File: src/rtl/uart_pkg.sv
// ============================================================================
// Module   : uart_pkg
// Brief    : Shared constants, FSM encodings and the oversampling divider
//            helper for the parametrised UART core.
// Revision : 1.0 - initial release
// ============================================================================
`default_nettype none

package uart_pkg;

    localparam int PAR_NONE = 0;
    localparam int PAR_EVEN = 1;
    localparam int PAR_ODD  = 2;

    localparam int OS_RATE   = 16;
    localparam int SAMPLE_T0 = 7;
    localparam int SAMPLE_T1 = 8;
    localparam int SAMPLE_T2 = 9;

    typedef enum logic [2:0] {
        TX_IDLE   = 3'd0,
        TX_START  = 3'd1,
        TX_DATA   = 3'd2,
        TX_PARITY = 3'd3,
        TX_STOP   = 3'd4
    } tx_state_t;

    typedef enum logic [2:0] {
        RX_IDLE      = 3'd0,
        RX_START     = 3'd1,
        RX_DATA      = 3'd2,
        RX_PARITY    = 3'd3,
        RX_STOP      = 3'd4,
        RX_WAIT_HIGH = 3'd5
    } rx_state_t;

    // Rounded clocks per oversampling tick.
    function automatic int calc_os_div(input int clk_freq, input int baud);
        return (clk_freq + (OS_RATE / 2) * baud) / (OS_RATE * baud);
    endfunction

endpackage

`default_nettype wire

File: src/rtl/uart_tick_gen.sv
// ============================================================================
// Module   : uart_tick_gen
// Brief    : Free-running 16x oversampling tick divider with synchronous
//            clear so each frame starts on an exact tick phase.
// Revision : 1.0 - initial release
// ============================================================================
`default_nettype none

module uart_tick_gen #(
    parameter int DIV = 27
) (
    input  logic clk,
    input  logic rst,
    input  logic clr,
    output logic tick
);

    localparam int CW = (DIV > 1) ? $clog2(DIV) : 1;

    logic [CW-1:0] r_cnt;
    logic          w_wrap;

    assign w_wrap = (r_cnt == CW'(DIV - 1));
    assign tick   = w_wrap && !clr;

    always_ff @(posedge clk or posedge rst) begin
        if (rst) begin
            r_cnt <= '0;
        end else if (clr || w_wrap) begin
            r_cnt <= '0;
        end else begin
            r_cnt <= r_cnt + 1'b1;
        end
    end

endmodule

`default_nettype wire

File: src/rtl/uart_core.sv
// ============================================================================
// Module   : uart_core
// Brief    : Parametrised full-duplex UART: valid/ready TX, 16x-oversampled
//            RX with 2-of-3 voting and per-frame error flags.
//            Optional internal loopback when UART_LOOPBACK_EN is defined.
// Revision : 1.0 - initial release
// ============================================================================
`default_nettype none

module uart_core
    import uart_pkg::*;
#(
    parameter int CLK_FREQ  = 50000000,
    parameter int BAUD      = 115200,
    parameter int DATA_BITS = 8,
    parameter int PARITY    = 0,
    parameter int STOP_BITS = 1,
    parameter int OS_DIV    = calc_os_div(CLK_FREQ, BAUD)
) (
    input  logic                 clk,
    input  logic                 rst,
    input  logic [DATA_BITS-1:0] tx_data,
    input  logic                 tx_valid,
    output logic                 tx_ready,
    output logic                 tx,
    input  logic                 rx,
    output logic [DATA_BITS-1:0] rx_data,
    output logic                 rx_valid,
    output logic                 rx_frame_err,
    output logic                 rx_parity_err
`ifdef UART_LOOPBACK_EN
    ,
    input  logic                 loopback
`endif
);

    localparam logic [3:0] C_LAST_TICK = 4'(OS_RATE - 1);
    localparam logic [2:0] C_LAST_DATA = 3'(DATA_BITS - 1);
    localparam logic [2:0] C_LAST_STOP = 3'(STOP_BITS - 1);
    localparam logic       C_ODD       = (PARITY == PAR_ODD);
    localparam logic       C_HAS_PAR   = (PARITY != PAR_NONE);

    // ------------------------------------------------------------------
    // Transmitter
    // ------------------------------------------------------------------
    tx_state_t            r_tx_state;
    logic                 r_tx;
    logic                 r_tx_ready;
    logic [DATA_BITS-1:0] r_tx_shift;
    logic                 r_tx_par;
    logic [3:0]           r_tx_tick_cnt;
    logic [2:0]           r_tx_bit_idx;
    logic                 w_tx_tick;
    logic                 w_tx_hs;
    logic                 w_tx_bit_end;

    assign w_tx_hs      = tx_valid && r_tx_ready && (r_tx_state == TX_IDLE);
    assign w_tx_bit_end = w_tx_tick && (r_tx_tick_cnt == C_LAST_TICK);
    assign tx_ready     = r_tx_ready;

    uart_tick_gen #(.DIV(OS_DIV)) u_tx_tick (
        .clk  (clk),
        .rst  (rst),
        .clr  (w_tx_hs),
        .tick (w_tx_tick)
    );

    always_ff @(posedge clk or posedge rst) begin
        if (rst) begin
            r_tx_state    <= TX_IDLE;
            r_tx          <= 1'b1;
            r_tx_ready    <= 1'b0;
            r_tx_shift    <= '0;
            r_tx_par      <= 1'b0;
            r_tx_tick_cnt <= '0;
            r_tx_bit_idx  <= '0;
        end else begin
            case (r_tx_state)
                TX_IDLE: begin
                    r_tx       <= 1'b1;
                    r_tx_ready <= 1'b1;
                    if (w_tx_hs) begin
                        r_tx_shift    <= tx_data;
                        r_tx_par      <= (^tx_data) ^ C_ODD;
                        r_tx_tick_cnt <= '0;
                        r_tx_ready    <= 1'b0;
                        r_tx          <= 1'b0;
                        r_tx_state    <= TX_START;
                    end
                end
                TX_START, TX_DATA, TX_PARITY, TX_STOP: begin
                    if (w_tx_tick) begin
                        r_tx_tick_cnt <= r_tx_tick_cnt + 4'd1;
                    end
                    if (w_tx_bit_end) begin
                        case (r_tx_state)
                            TX_START: begin
                                r_tx         <= r_tx_shift[0];
                                r_tx_bit_idx <= '0;
                                r_tx_state   <= TX_DATA;
                            end
                            TX_DATA: begin
                                if (r_tx_bit_idx == C_LAST_DATA) begin
                                    r_tx_bit_idx <= '0;
                                    if (C_HAS_PAR) begin
                                        r_tx       <= r_tx_par;
                                        r_tx_state <= TX_PARITY;
                                    end else begin
                                        r_tx       <= 1'b1;
                                        r_tx_state <= TX_STOP;
                                    end
                                end else begin
                                    r_tx_bit_idx <= r_tx_bit_idx + 3'd1;
                                    r_tx_shift   <= r_tx_shift >> 1;
                                    r_tx         <= r_tx_shift[1];
                                end
                            end
                            TX_PARITY: begin
                                r_tx         <= 1'b1;
                                r_tx_bit_idx <= '0;
                                r_tx_state   <= TX_STOP;
                            end
                            default: begin
                                if (r_tx_bit_idx == C_LAST_STOP) begin
                                    r_tx_ready <= 1'b1;
                                    r_tx_state <= TX_IDLE;
                                end else begin
                                    r_tx_bit_idx <= r_tx_bit_idx + 3'd1;
                                end
                            end
                        endcase
                    end
                end
                default: begin
                    r_tx       <= 1'b1;
                    r_tx_state <= TX_IDLE;
                end
            endcase
        end
    end

    // ------------------------------------------------------------------
    // Pin / loopback routing
    // ------------------------------------------------------------------
    logic w_rx_in;

`ifdef UART_LOOPBACK_EN
    assign w_rx_in = loopback ? r_tx : rx;
    assign tx      = loopback ? 1'b1 : r_tx;
`else
    assign w_rx_in = rx;
    assign tx      = r_tx;
`endif

    // ------------------------------------------------------------------
    // Receiver
    // ------------------------------------------------------------------
    rx_state_t            r_rx_state;
    logic [1:0]           r_rx_sync;
    logic [DATA_BITS-1:0] r_rx_shift;
    logic [3:0]           r_rx_tick_cnt;
    logic [2:0]           r_rx_bit_idx;
    logic                 r_rx_s7;
    logic                 r_rx_s8;
    logic                 r_rx_perr;
    logic                 r_rx_ferr;
    logic [DATA_BITS-1:0] r_rx_data;
    logic                 r_rx_valid;
    logic                 r_rx_ferr_out;
    logic                 r_rx_perr_out;
    logic                 w_rx_s;
    logic                 w_rx_tick;
    logic                 w_rx_clr;
    logic                 w_rx_vote;
    logic                 w_rx_at_vote;
    logic                 w_rx_bit_end;
    logic                 w_rx_par_exp;
    logic                 w_rx_ferr_now;

    assign w_rx_s        = r_rx_sync[1];
    assign w_rx_clr      = (r_rx_state == RX_IDLE) && !w_rx_s;
    assign w_rx_vote     = (r_rx_s7 & r_rx_s8) | (r_rx_s7 & w_rx_s) | (r_rx_s8 & w_rx_s);
    assign w_rx_at_vote  = w_rx_tick && (r_rx_tick_cnt == 4'(SAMPLE_T2));
    assign w_rx_bit_end  = w_rx_tick && (r_rx_tick_cnt == C_LAST_TICK);
    assign w_rx_par_exp  = (^r_rx_shift) ^ C_ODD;
    assign w_rx_ferr_now = r_rx_ferr | !w_rx_vote;

    assign rx_data       = r_rx_data;
    assign rx_valid      = r_rx_valid;
    assign rx_frame_err  = r_rx_ferr_out;
    assign rx_parity_err = r_rx_perr_out;

    uart_tick_gen #(.DIV(OS_DIV)) u_rx_tick (
        .clk  (clk),
        .rst  (rst),
        .clr  (w_rx_clr),
        .tick (w_rx_tick)
    );

    always_ff @(posedge clk or posedge rst) begin
        if (rst) begin
            r_rx_sync <= 2'b11;
        end else begin
            r_rx_sync <= {r_rx_sync[0], w_rx_in};
        end
    end

    always_ff @(posedge clk or posedge rst) begin
        if (rst) begin
            r_rx_state    <= RX_IDLE;
            r_rx_shift    <= '0;
            r_rx_tick_cnt <= '0;
            r_rx_bit_idx  <= '0;
            r_rx_s7       <= 1'b1;
            r_rx_s8       <= 1'b1;
            r_rx_perr     <= 1'b0;
            r_rx_ferr     <= 1'b0;
            r_rx_data     <= '0;
            r_rx_valid    <= 1'b0;
            r_rx_ferr_out <= 1'b0;
            r_rx_perr_out <= 1'b0;
        end else begin
            r_rx_valid <= 1'b0;
            case (r_rx_state)
                RX_IDLE: begin
                    if (!w_rx_s) begin
                        r_rx_tick_cnt <= '0;
                        r_rx_bit_idx  <= '0;
                        r_rx_perr     <= 1'b0;
                        r_rx_ferr     <= 1'b0;
                        r_rx_state    <= RX_START;
                    end
                end
                RX_WAIT_HIGH: begin
                    if (w_rx_s) begin
                        r_rx_state <= RX_IDLE;
                    end
                end
                RX_START, RX_DATA, RX_PARITY, RX_STOP: begin
                    if (w_rx_tick) begin
                        r_rx_tick_cnt <= r_rx_tick_cnt + 4'd1;
                        if (r_rx_tick_cnt == 4'(SAMPLE_T0)) r_rx_s7 <= w_rx_s;
                        if (r_rx_tick_cnt == 4'(SAMPLE_T1)) r_rx_s8 <= w_rx_s;
                    end
                    if (w_rx_at_vote) begin
                        case (r_rx_state)
                            RX_START: begin
                                if (w_rx_vote) r_rx_state <= RX_IDLE;
                            end
                            RX_DATA: begin
                                r_rx_shift <= {w_rx_vote, r_rx_shift[DATA_BITS-1:1]};
                            end
                            RX_PARITY: begin
                                r_rx_perr <= (w_rx_vote != w_rx_par_exp);
                            end
                            default: begin
                                // Last stop bit: deliver now so the rest of the bit overlaps IDLE.
                                if (r_rx_bit_idx == C_LAST_STOP) begin
                                    r_rx_valid    <= 1'b1;
                                    r_rx_data     <= r_rx_shift;
                                    r_rx_ferr_out <= w_rx_ferr_now;
                                    r_rx_perr_out <= r_rx_perr;
                                    r_rx_state    <= w_rx_ferr_now ? RX_WAIT_HIGH : RX_IDLE;
                                end else begin
                                    r_rx_ferr <= w_rx_ferr_now;
                                end
                            end
                        endcase
                    end
                    if (w_rx_bit_end) begin
                        case (r_rx_state)
                            RX_START: begin
                                r_rx_bit_idx <= '0;
                                r_rx_state   <= RX_DATA;
                            end
                            RX_DATA: begin
                                if (r_rx_bit_idx == C_LAST_DATA) begin
                                    r_rx_bit_idx <= '0;
                                    r_rx_state   <= C_HAS_PAR ? RX_PARITY : RX_STOP;
                                end else begin
                                    r_rx_bit_idx <= r_rx_bit_idx + 3'd1;
                                end
                            end
                            RX_PARITY: begin
                                r_rx_bit_idx <= '0;
                                r_rx_state   <= RX_STOP;
                            end
                            default: begin
                                r_rx_bit_idx <= r_rx_bit_idx + 3'd1;
                            end
                        endcase
                    end
                end
                default: begin
                    r_rx_state <= RX_IDLE;
                end
            endcase
        end
    end

endmodule

`default_nettype wire
File: config.mk
export PLATFORM = asap7
export DESIGN_NAME = uart_core
export DESIGN_NICKNAME = d
export VERILOG_FILES = /design/src/rtl/uart_pkg.sv /design/src/rtl/uart_tick_gen.sv /design/src/rtl/uart_core.sv
export SDC_FILE = /design/constraint.sdc
export NUM_CORES = 1
export LEC_CHECK = 0
export ABC_AREA = 1
export BUFFER_PORTS_ARGS = -buffer_cell BUFx2_ASAP7_75t_R
export CAP_MARGIN = 20
export CORE_MARGIN = 1.5
export CORE_UTILIZATION = 40
export CORNER = BC
export CTS_CLUSTER_DIAMETER = 5
export DETAILED_ROUTE_END_ITERATION = 16
export GPL_TIMING_DRIVEN = 0
export PLACE_DENSITY = 0.54
export SETUP_SLACK_MARGIN = 2.0
export SYNTH_ARGS = -nofsm -noshare
export SYNTH_HDL_FRONTEND = slang
export SYNTH_SLANG_ARGS = --single-unit
File: constraint.sdc
# times in ps, capacitances in fF
create_clock -name clk -period 640 [get_ports clk]
set_input_delay 0 -clock clk [delete_from_list [all_inputs] [get_ports clk]]
set_output_delay 0 -clock clk [all_outputs]
set_load 5 [all_outputs]
==> results of run 1 <==
-- per-stage QoR --
| step | instances | worst slack (ps) |
|---|---|---|
| global route | 625 | 387 |
| global placement | 578 | 396 |
| floorplan | 468 | 427 |
| CTS | 625 | 394 |
| finish | 625 | 395 |
| detailed placement | 579 | 408 |
-- what timing repair did --
action / in CTS / in global routing
endpoints found under the hold margin: 37 / 0
hold buffers: 30 / 0
endpoints found under the setup margin: 0 / 0
-- routing by layer --
| metal | wire, um | part of all wire | global-route usage | up-vias |
|---|---|---|---|---|
| M7 | 0 | 0 | 0 | - |
| M2 | 403 | 0.44 | 0.127 | 1960 |
| M6 | 0 | 0 | 0 | 0 |
| M4 | 50 | 0.055 | 0.0167 | 21 |
| M5 | 23 | 0.025 | 0.0218 | 0 |
| M1 | - | - | - | 1464 |
| M3 | 428 | 0.47 | 0.104 | 106 |
-- cells in the mapped netlist (all sizes together) (4+ instances only) --
library cell	number	area [um2]
INV	70	3.15
DFFASRHQN	65	24.6
NOR2	57	5.22
NAND2	50	4.78
AO21	38	3.35
OAI21	29	3.38
AND2	16	1.46
AND3	15	1.31
AOI21	10	1.17
NAND3	10	1.60
OA21	10	1.02
BUF	9	1.01
XOR2	9	1.44
NOR3	4	0.773
OR4	4	0.408
-- final cells by class --
class / instances / area, um2 / area share
multi-input cells: 259 / 26.8 / 0.398
flip-flops and latches: 65 / 24.6 / 0.366
repair buffers: 55 / 4.26 / 0.0632
inverters: 70 / 3.16 / 0.0469
tie cells: 65 / 2.84 / 0.0422
well taps: 86 / 2.51 / 0.0372
clock buffers: 14 / 1.97 / 0.0292
plain buffers: 9 / 1.01 / 0.0149
clock inverters: 2 / 0.175 / 0.00260
-- power breakdown --
part           internal (mW)  leakage [nW]  switching [mW]
sequential            0.0988          7.13        0.000137
clock                 0.0807          1.80          0.0575
combinational        0.00486          28.8         0.00859
-- path summary, 6_finish.rpt --
kind,endpoint,slack [ps],depth (start not counted)
worst min-delay path,r_tx_shift[0],4,6
min in group asynchronous,tx,13,7
max in group asynchronous,u_tx_tick.r_cnt[3],569,8
worst min register to register,r_rx_sync[1],30,1
worst max-delay path,r_tx_shift[7],395,9
worst max register to register,r_tx_shift[7],395,9
-- critical path, stage by stage, from the launching register on --
cell and delay (ps):
DFFASRHQNx1 53, INVx1 29, NOR2x1 18, AND3x1 14, BUFx2 24, NOR2x1 19, NOR2x2 23, AND2x4 27
OAI21x1 10, BUFx2 14
-- flip-flops by register name (all words and copies together), names as in the netlist, 2 cells and up --
register / count
r_rx_bit_idx: 3
r_rx_shift: 8
r_rx_state: 3
r_rx_sync: 2
r_rx_tick_cnt: 4
r_tx_bit_idx: 3
r_tx_shift: 8
r_tx_state: 3
r_tx_tick_cnt: 4
rx_data: 8
u_rx_tick.r_cnt: 5
u_tx_tick.r_cnt: 5
-- kinds of logic after synthesis --
logic type / synth area share
AO/OA/AOI/OAI: 0.169
XOR/XNOR: 0.0288
buffers and inverters: 0.0746
flip-flops: 0.443
other: 0.000786
AND/OR/NAND/NOR: 0.285
==> reports/metrics.cfg, run 1 <==
[placement]
place_hpwl_um = 651
port_buffers = 24
place.gp.congestion = 0.502
placed_cell_area_um2 = 63.1

[timing]
final-max-slew-violation-count = 0
timing.fmax_mhz = 4080
min_period_ps = 245
report.final.hold_viol_count = 0
holdWs_ps = 3.69
skew_ps = 3.06
slew-limit-headroom = 0.759
fin_setup_tns_ps = 0
worst_pin_slew_ps = 77.1
rsz0062_at_grt = no
setup_viol = 0
period_share = 0.383

[worst_hold_path]
hp-start = tx_data[0]
hp-class = input pin to register

[clocking]
clockBufferDepth = 2
htree_levels = 3
cts.sinks = 65
path_clk_slew_ps = 17
ctsResizeCount = 0
cts_setup_buffers = 0
clkLatencyLatePin_ps = 47
cts_tree = done
cts_buffers = 9
cts_root_buf = BUFx4

[grt]
grt_max_degree = 41
grt_overflow = 0
grt_pass1_wl_um = 1560
track_usage = 0.0550
grt_pass1_vias = 3468

[cells_and_area]
nFillCells = 731
utilization = 0.493
final_layout_size_suffix_gt1_frac = 0.249
final_net_count = 546
final_common_cell = INVx1
syn_to_final_growth_pct = 21.1
antenna_cells = 0
stdcell_area_um2 = 67.4
final_cell_mix = INVx1, DFFASRHQNx1, TIEHIx1

[floorplan]
design.core.area_um2 = 137
die_h_um = 14.8
rows = 43
die_w_um = 14.8
die_area_um2 = 219
pin_count = 25
start_util = 0.407

[power_and_ir_drop]
leakage_nw = 37.8
powerDensity_mw_per_mm2 = 3720
p_total_mw = 0.251
irDropWorstVdd_v = 0.00142

[detailed_routing]
post_drt_wl_per_cell_um = 1.45
antenna_left = 0
drcViolationCount = 0
num_vias = 3551
vias_per_cell = 5.68
dr.pass1.iters = 4
routed_wl_um = 906
drt_iter0_markers = 77

[status]
status = completed

[setup_path]
startpoint = r_tx_state[2]
start_kind = register
rr_startpoint = r_tx_state[2]
worstPathRequired_ps = 674
crit_type = register to register
crit_arrival_ps = 279
crit_path_end_kind = register
cp_max_fo = 8

[synth]
syn_inst = 404
yosys_warnings = 1
synthArstFlopShare = 1.00
synth_cell_type_count = 32
synth_area_um2 = 55.7
ys_seq_area_frac = 0.443
synth.avg_cell_area_um2 = 0.138
ys_ff_latch = 65
synth-main-ff-cell = DFFASRHQNx1

[job]
drv_cap = 0

(Power assumes the default switching activity.)
==> run 2, diff against run 1 <==
Settings changed: PLACE_DENSITY 0.54 to 0.57.
Clock period 640 ps to 200 ps, I/O delays scaled along.
==> reports/metrics.cfg, run 2 (synthesized netlist as in run 1, its figures left out) <==
[grt]
grt_pass1_wl_um = 1650  ; +6.0%
grt_max_degree = 27  ; -34%
grt_pass1_vias = 3650  ; +5.2%
grt_overflow = 0  ; unchanged
track_usage = 0.0580  ; +0.00298

[floorplan]
die_h_um = 14.8  ; unchanged
die_w_um = 14.8  ; unchanged
design.core.area_um2 = 137  ; unchanged
start_util = 0.407  ; unchanged
pin_count = 25  ; unchanged
die_area_um2 = 219  ; unchanged
rows = 43  ; unchanged

[setup_path]
cp_top_family = simple AND/OR/NAND/NOR gates
crit_arrival_ps = 234  ; -45 ps
cp_max_fo = 5  ; -3
worstPathCellList = NAND2x2, NOR2x1, INVx2, NAND2x2, INVx3, NOR2x2, NOR2x2, BUFx6f, NAND3x1, OAI21x1
rr_startpoint = r_tx_state[0]
crit_buf_inv = 3  ; unchanged
worstPathRequired_ps = 233  ; -441 ps
crit_path_end_kind = register
critPathSlowestCell = DFFASRHQNx1
start_kind = register
crit_type = register to register
r2r_end = r_tx_shift[6]
r2r_cells = 10  ; +1
slowest_delay_ps = 50  ; -2 ps
r2r_setup_slack_ps = -2  ; -396 ps

[job]
drv_cap = 0  ; unchanged

[timing]
period_share = 1.01  ; +0.624
slew-limit-headroom = 0.806  ; +0.0468
final-max-slew-violation-count = 0  ; unchanged
rsz0062_at_grt = yes
worst_pin_slew_ps = 62.1  ; -15.0 ps
worst_slack_ps = -1.51  ; -396 ps
skew_ps = 2.55  ; -0.508 ps
report.final.hold_viol_count = 0  ; unchanged
setup_viol = 2  ; +2
timing.fmax_mhz = 4960  ; +22%
min_period_ps = 202  ; -43.6 ps

[detailed_routing]
num_vias = 3819  ; +7.5%
vias_per_cell = 5.72  ; +0.62%
antenna_left = 0  ; unchanged
drcViolationCount = 0  ; unchanged
dr.pass1.iters = 2  ; -2
drt_iter0_markers = 45  ; -42%
post_drt_wl_per_cell_um = 1.47  ; +1.6%
routed_wl_um = 984  ; +8.6%

[clocking]
path_clk_slew_ps = 16  ; about the same
cts.sinks = 65  ; unchanged
cts_buffers = 9  ; unchanged
clkLatencyLatePin_ps = 46  ; about the same
htree_levels = 3  ; unchanged
cts_tree = done
cts_root_buf = BUFx4
clockBufferDepth = 2  ; unchanged

[status]
status = complete, but fails checks
violations = negative setup slack

[power_and_ir_drop]
irDropWorstVdd_v = 0.00348  ; +150%
p_total_mw = 0.713  ; +180%
powerDensity_mw_per_mm2 = 9790  ; +160%
leakage_nw = 45.7  ; +21%

[cells_and_area]
antenna_cells = 0  ; unchanged
fin_cells = 668  ; +6.9%
final_net_count = 589  ; +7.9%
syn_to_final_growth_pct = 30.7
final_layout_size_suffix_gt1_frac = 0.349  ; +0.100
final_cell_mix = DFFASRHQNx1, TIEHIx1, INVx1

[placement]
port_buffers = 24  ; unchanged
dp_slack_ps = -24.2  ; -432 ps
place_hpwl_um = 671  ; +3.2%
place.gp.congestion = 0.504  ; +0.52%
post-place-cells = 580  ; +0.17%

[worst_hold_path]
hp-class = input pin to asynchronous set/reset pin

run 2: changes by cell type in the layout (fill, tap and decap cells not counted), sizes merged:
cell and delta:
BUF +41, INV +2
run 2: repair_timing:
item / in CTS / in global routing
hold buffers: 28 / 0
cloned: 3 / 2
setup buffers: 24 / 16
pin swaps: 8 / 10
resized for setup: 13 / 17
hold endpoints to repair: 51 / 0
setup endpoints to repair: 40 / 26
run 2: layer usage:
| layer | wire, um | GRT usage |
|---|---|---|
| M2 | 416 | 0.136 |
| M3 | 497 | 0.111 |
| M4 | 44 | 0.0143 |
| M5 | 27 | 0.0219 |
| M6 | 0 | 0 |
| M7 | 0 | 0 |
run 2: worst max path at each step:
stage	from	endpoint	slack, ps	depth (start not counted)
after detailed placement	r_tx_state[1]	r_tx_shift[2]	-24	8
after CTS	r_rx_state[0]	rx_data[5]	0.7	11
after global placement	rst	r_rx_s7	-39	2
after global routing	r_tx_state[1]	r_tx_shift[2]	-10	10
after floorplan	r_tx_state[0]	r_tx_shift[1]	-9	9
final	r_tx_state[0]	r_tx_shift[6]	-2	10
run 2: through the flow:
stage               cell area [um2]  hold WS [ps]  TNS [ps]   util
CTS                            70.2        0.0484         0  0.514
global route                   72.8          1.22      -103  0.532
global placement               63.1          1.33      -786  0.462
finish                         72.8          1.77     -2.92  0.532
detailed placement             63.8          1.19      -598  0.467
floorplan                      58.9         -9.97      -195      -
run 2: final cells by class:
cell class	count	area (um2)
plain buffers	8	1.14
clock buffers	12	1.30
clock inverters	4	0.321
fillers	738	63.9
inverters	70	3.30
multi-input cells	259	28.1
flip-flops and latches	65	24.6
well taps	86	2.51
tie cells	65	2.84
repair buffers	99	8.60
run 2: report_power, final:
part | switching [mW] | total (mW) | internal (mW)
logic | 0.0277 | 0.0453 | 0.0176
clock network | 0.186 | 0.351 | 0.164
registers | 0.000534 | 0.317 | 0.316
total | 0.215 | 0.713 | 0.498
run 2: worst register-to-register path, stage by stage, from the launching register on:
cell and delay, ps:
DFFASRHQNx1 50, NAND2x2 22, NOR2x1 15, INVx2 11, NAND2x2 13, INVx3 14, NOR2x2 11, NOR2x2 14
BUFx6f 19, NAND3x1 11, OAI21x1 7
==> run 3, diff against run 2 <==
Settings changed: CTS_BUF_LIST set to BUFx4_ASAP7_75t_R BUFx8_ASAP7_75t_R BUFx16f_ASAP7_75t_R.
==> reports/metrics.cfg, run 3 (synthesized netlist as in run 1, its figures left out) <==
[setup_path]
r2r_setup_slack_ps = -0.3  ; about the same
worstPathRequired_ps = 232  ; about the same
crit_path_end_kind = register
crit_arrival_ps = 233  ; about the same
crit_type = register to register
start_kind = register
cp_max_fo = 5  ; unchanged

[timing]
period_share = 1.00  ; -0.00580
slew-limit-headroom = 0.803  ; -0.00234
final-max-slew-violation-count = 0  ; unchanged
skew_ps = 2.78  ; +0.224 ps
worst_pin_slew_ps = 62.9  ; +0.750 ps
setup_viol = 1  ; -1
worst_slack_ps = -0.346  ; +1.16 ps
timing.fmax_mhz = 4990  ; +0.58%
rsz0062_at_grt = yes
holdWs_ps = 1.47  ; -0.302 ps
report.final.hold_viol_count = 0  ; unchanged
fin_setup_tns_ps = -0.346  ; +2.58 ps
min_period_ps = 200  ; -1.16 ps

[cells_and_area]
final_layout_size_suffix_gt1_frac = 0.365  ; +0.0164
register_area_um2 = 24.6  ; unchanged
final_cell_mix = DFFASRHQNx1, TIEHIx1, INVx1
final_net_count = 593  ; +0.68%
nFillCells = 736  ; -0.27%
syn_to_final_growth_pct = 32.3
antenna_cells = 0  ; unchanged
multiInputGateArea_um2 = 28.5  ; +1.5%

[placement]
port_buffers = 24  ; unchanged
place.gp.congestion = 0.504  ; unchanged
dp_slack_ps = -24.2  ; unchanged
place_hpwl_um = 671  ; unchanged

[detailed_routing]
dr.pass1.iters = 3  ; +1
wl_m4_um = 51  ; +16%
routed_wl_um = 985  ; +0.10%
antenna_left = 0  ; unchanged
drt_iter0_markers = 75  ; +67%
m3WireLength_um = 497  ; unchanged
num_vias = 3882  ; +1.6%
wl_m2_um = 409  ; -1.7%
drcViolationCount = 0  ; unchanged
post_drt_wl_per_cell_um = 1.47  ; -0.49%
vias_per_cell = 5.78  ; +1.0%

[grt]
grt_pass1_wl_um = 1660  ; +0.36%
grt_pass1_vias = 3654  ; +0.11%
grt_overflow = 0  ; unchanged
grt_max_degree = 27  ; unchanged
track_usage = 0.0582  ; +0.000194

[floorplan]
design.core.area_um2 = 137  ; unchanged
start_util = 0.407  ; unchanged
die_w_um = 14.8  ; unchanged
pin_count = 25  ; unchanged
die_area_um2 = 219  ; unchanged
rows = 43  ; unchanged
die_h_um = 14.8  ; unchanged

[clocking]
cts_tree = done
cts.sinks = 65  ; unchanged
cts_root_buf = BUFx4
path_clk_slew_ps = 17  ; about the same
htree_levels = 3  ; unchanged
clkLatencyLatePin_ps = 47  ; about the same
clockBufferDepth = 2  ; unchanged
cts_buffers = 9  ; unchanged

[power_and_ir_drop]
irDropWorstVdd_v = 0.00344  ; -0.96%
leakage_nw = 46.7  ; +2.2%
powerDensity_mw_per_mm2 = 9380  ; -4.2%
p_comb_frac = 0.066  ; +0.002
p_total_mw = 0.691  ; -3.0%
power.switching_mw = 0.214  ; -0.18%
pwr-share-seq = 0.458  ; +0.014
switching_share = 0.310  ; +0.00882
p_int_mw = 0.477  ; -4.2%
clockPowerShare = 0.476  ; -0.016

[job]
drv_cap = 0  ; unchanged

[worst_hold_path]
hp-class = input pin to asynchronous set/reset pin

[status]
status = complete, but fails checks
violations = negative setup slack

==> run 3: through the flow <==
step | area [um2] | utilization | cells
final | 73.6 | 0.539 | 672
after global routing | 73.6 | 0.539 | 672
after global placement | 63.1 | 0.462 | 578
after detailed placement | 63.8 | 0.467 | 580
after CTS | 70.1 | 0.513 | 651
after floorplan | 58.9 | - | 468
==> run 3: layout make-up <==
type / instances / area share
Multi-Input combinational cell: 259 / 0.387
Timing Repair Buffer: 103 / 0.124
Tie cell: 65 / 0.0386
Inverter: 70 / 0.0451
Sequential cell: 65 / 0.335
Tap cell: 86 / 0.0341
Clock inverter: 5 / 0.00515
Clock buffer: 11 / 0.0152
Buffer: 8 / 0.0158
==> run 3: metal layers <==
metal	vias to the layer above	share of wire	GRT usage
M4	24	0.052	0.0149
M1	1552	-	-
M2	2177	0.42	0.137
M7	-	0	0
M3	129	0.50	0.112
M6	0	0	0
M5	0	0.026	0.0214
==> run 3: worst paths after layout <==
check / to / depth (start not counted) / startpoint
setup / recovery: r_tx_shift[3] / 10 / r_tx_state[1]
max in group asynchronous: r_rx_s7 / 7 / rst
min in group clk: r_tx_state[0] / 5 / tx_valid
hold reg to reg: r_rx_sync[1] / 1 / r_rx_sync[0]
hold / removal: u_tx_tick.r_cnt[1] / 6 / rst
setup reg to reg: r_tx_shift[3] / 10 / r_tx_state[1]
==> run 3: power groups by stage <==
stage | Combinational [mW] | Sequential (mW) | Clock (mW)
final | 0.0453 | 0.317 | 0.329
after floorplan | 0.0205 | 0.327 | 0
after global routing | 0.0486 | 0.316 | 0.352
after detailed placement | 0.0336 | 0.326 | 0
after global placement | 0.0280 | 0.327 | 0
after CTS | 0.0450 | 0.317 | 0.337
==> run 3: critical path, stage by stage, from the launching register on <==
cell	delay, ps
DFFASRHQNx1	50
NAND2x2	23
NOR2x2	14
INVx2	10
NAND2x2	13
INVx4	12
NOR2x2	11
NOR2x2	13
BUFx6f	20
NAND3x2	8
OAI21x1	7
==> run 3: repair_timing <==
item	CTS	global route
pin swaps	8	21
setup endpoints to repair	40	26
setup buffers	25	20
gates cloned	3	1
hold buffers	28	0
endpoints found under the hold margin	51	0
gates resized for setup	14	24
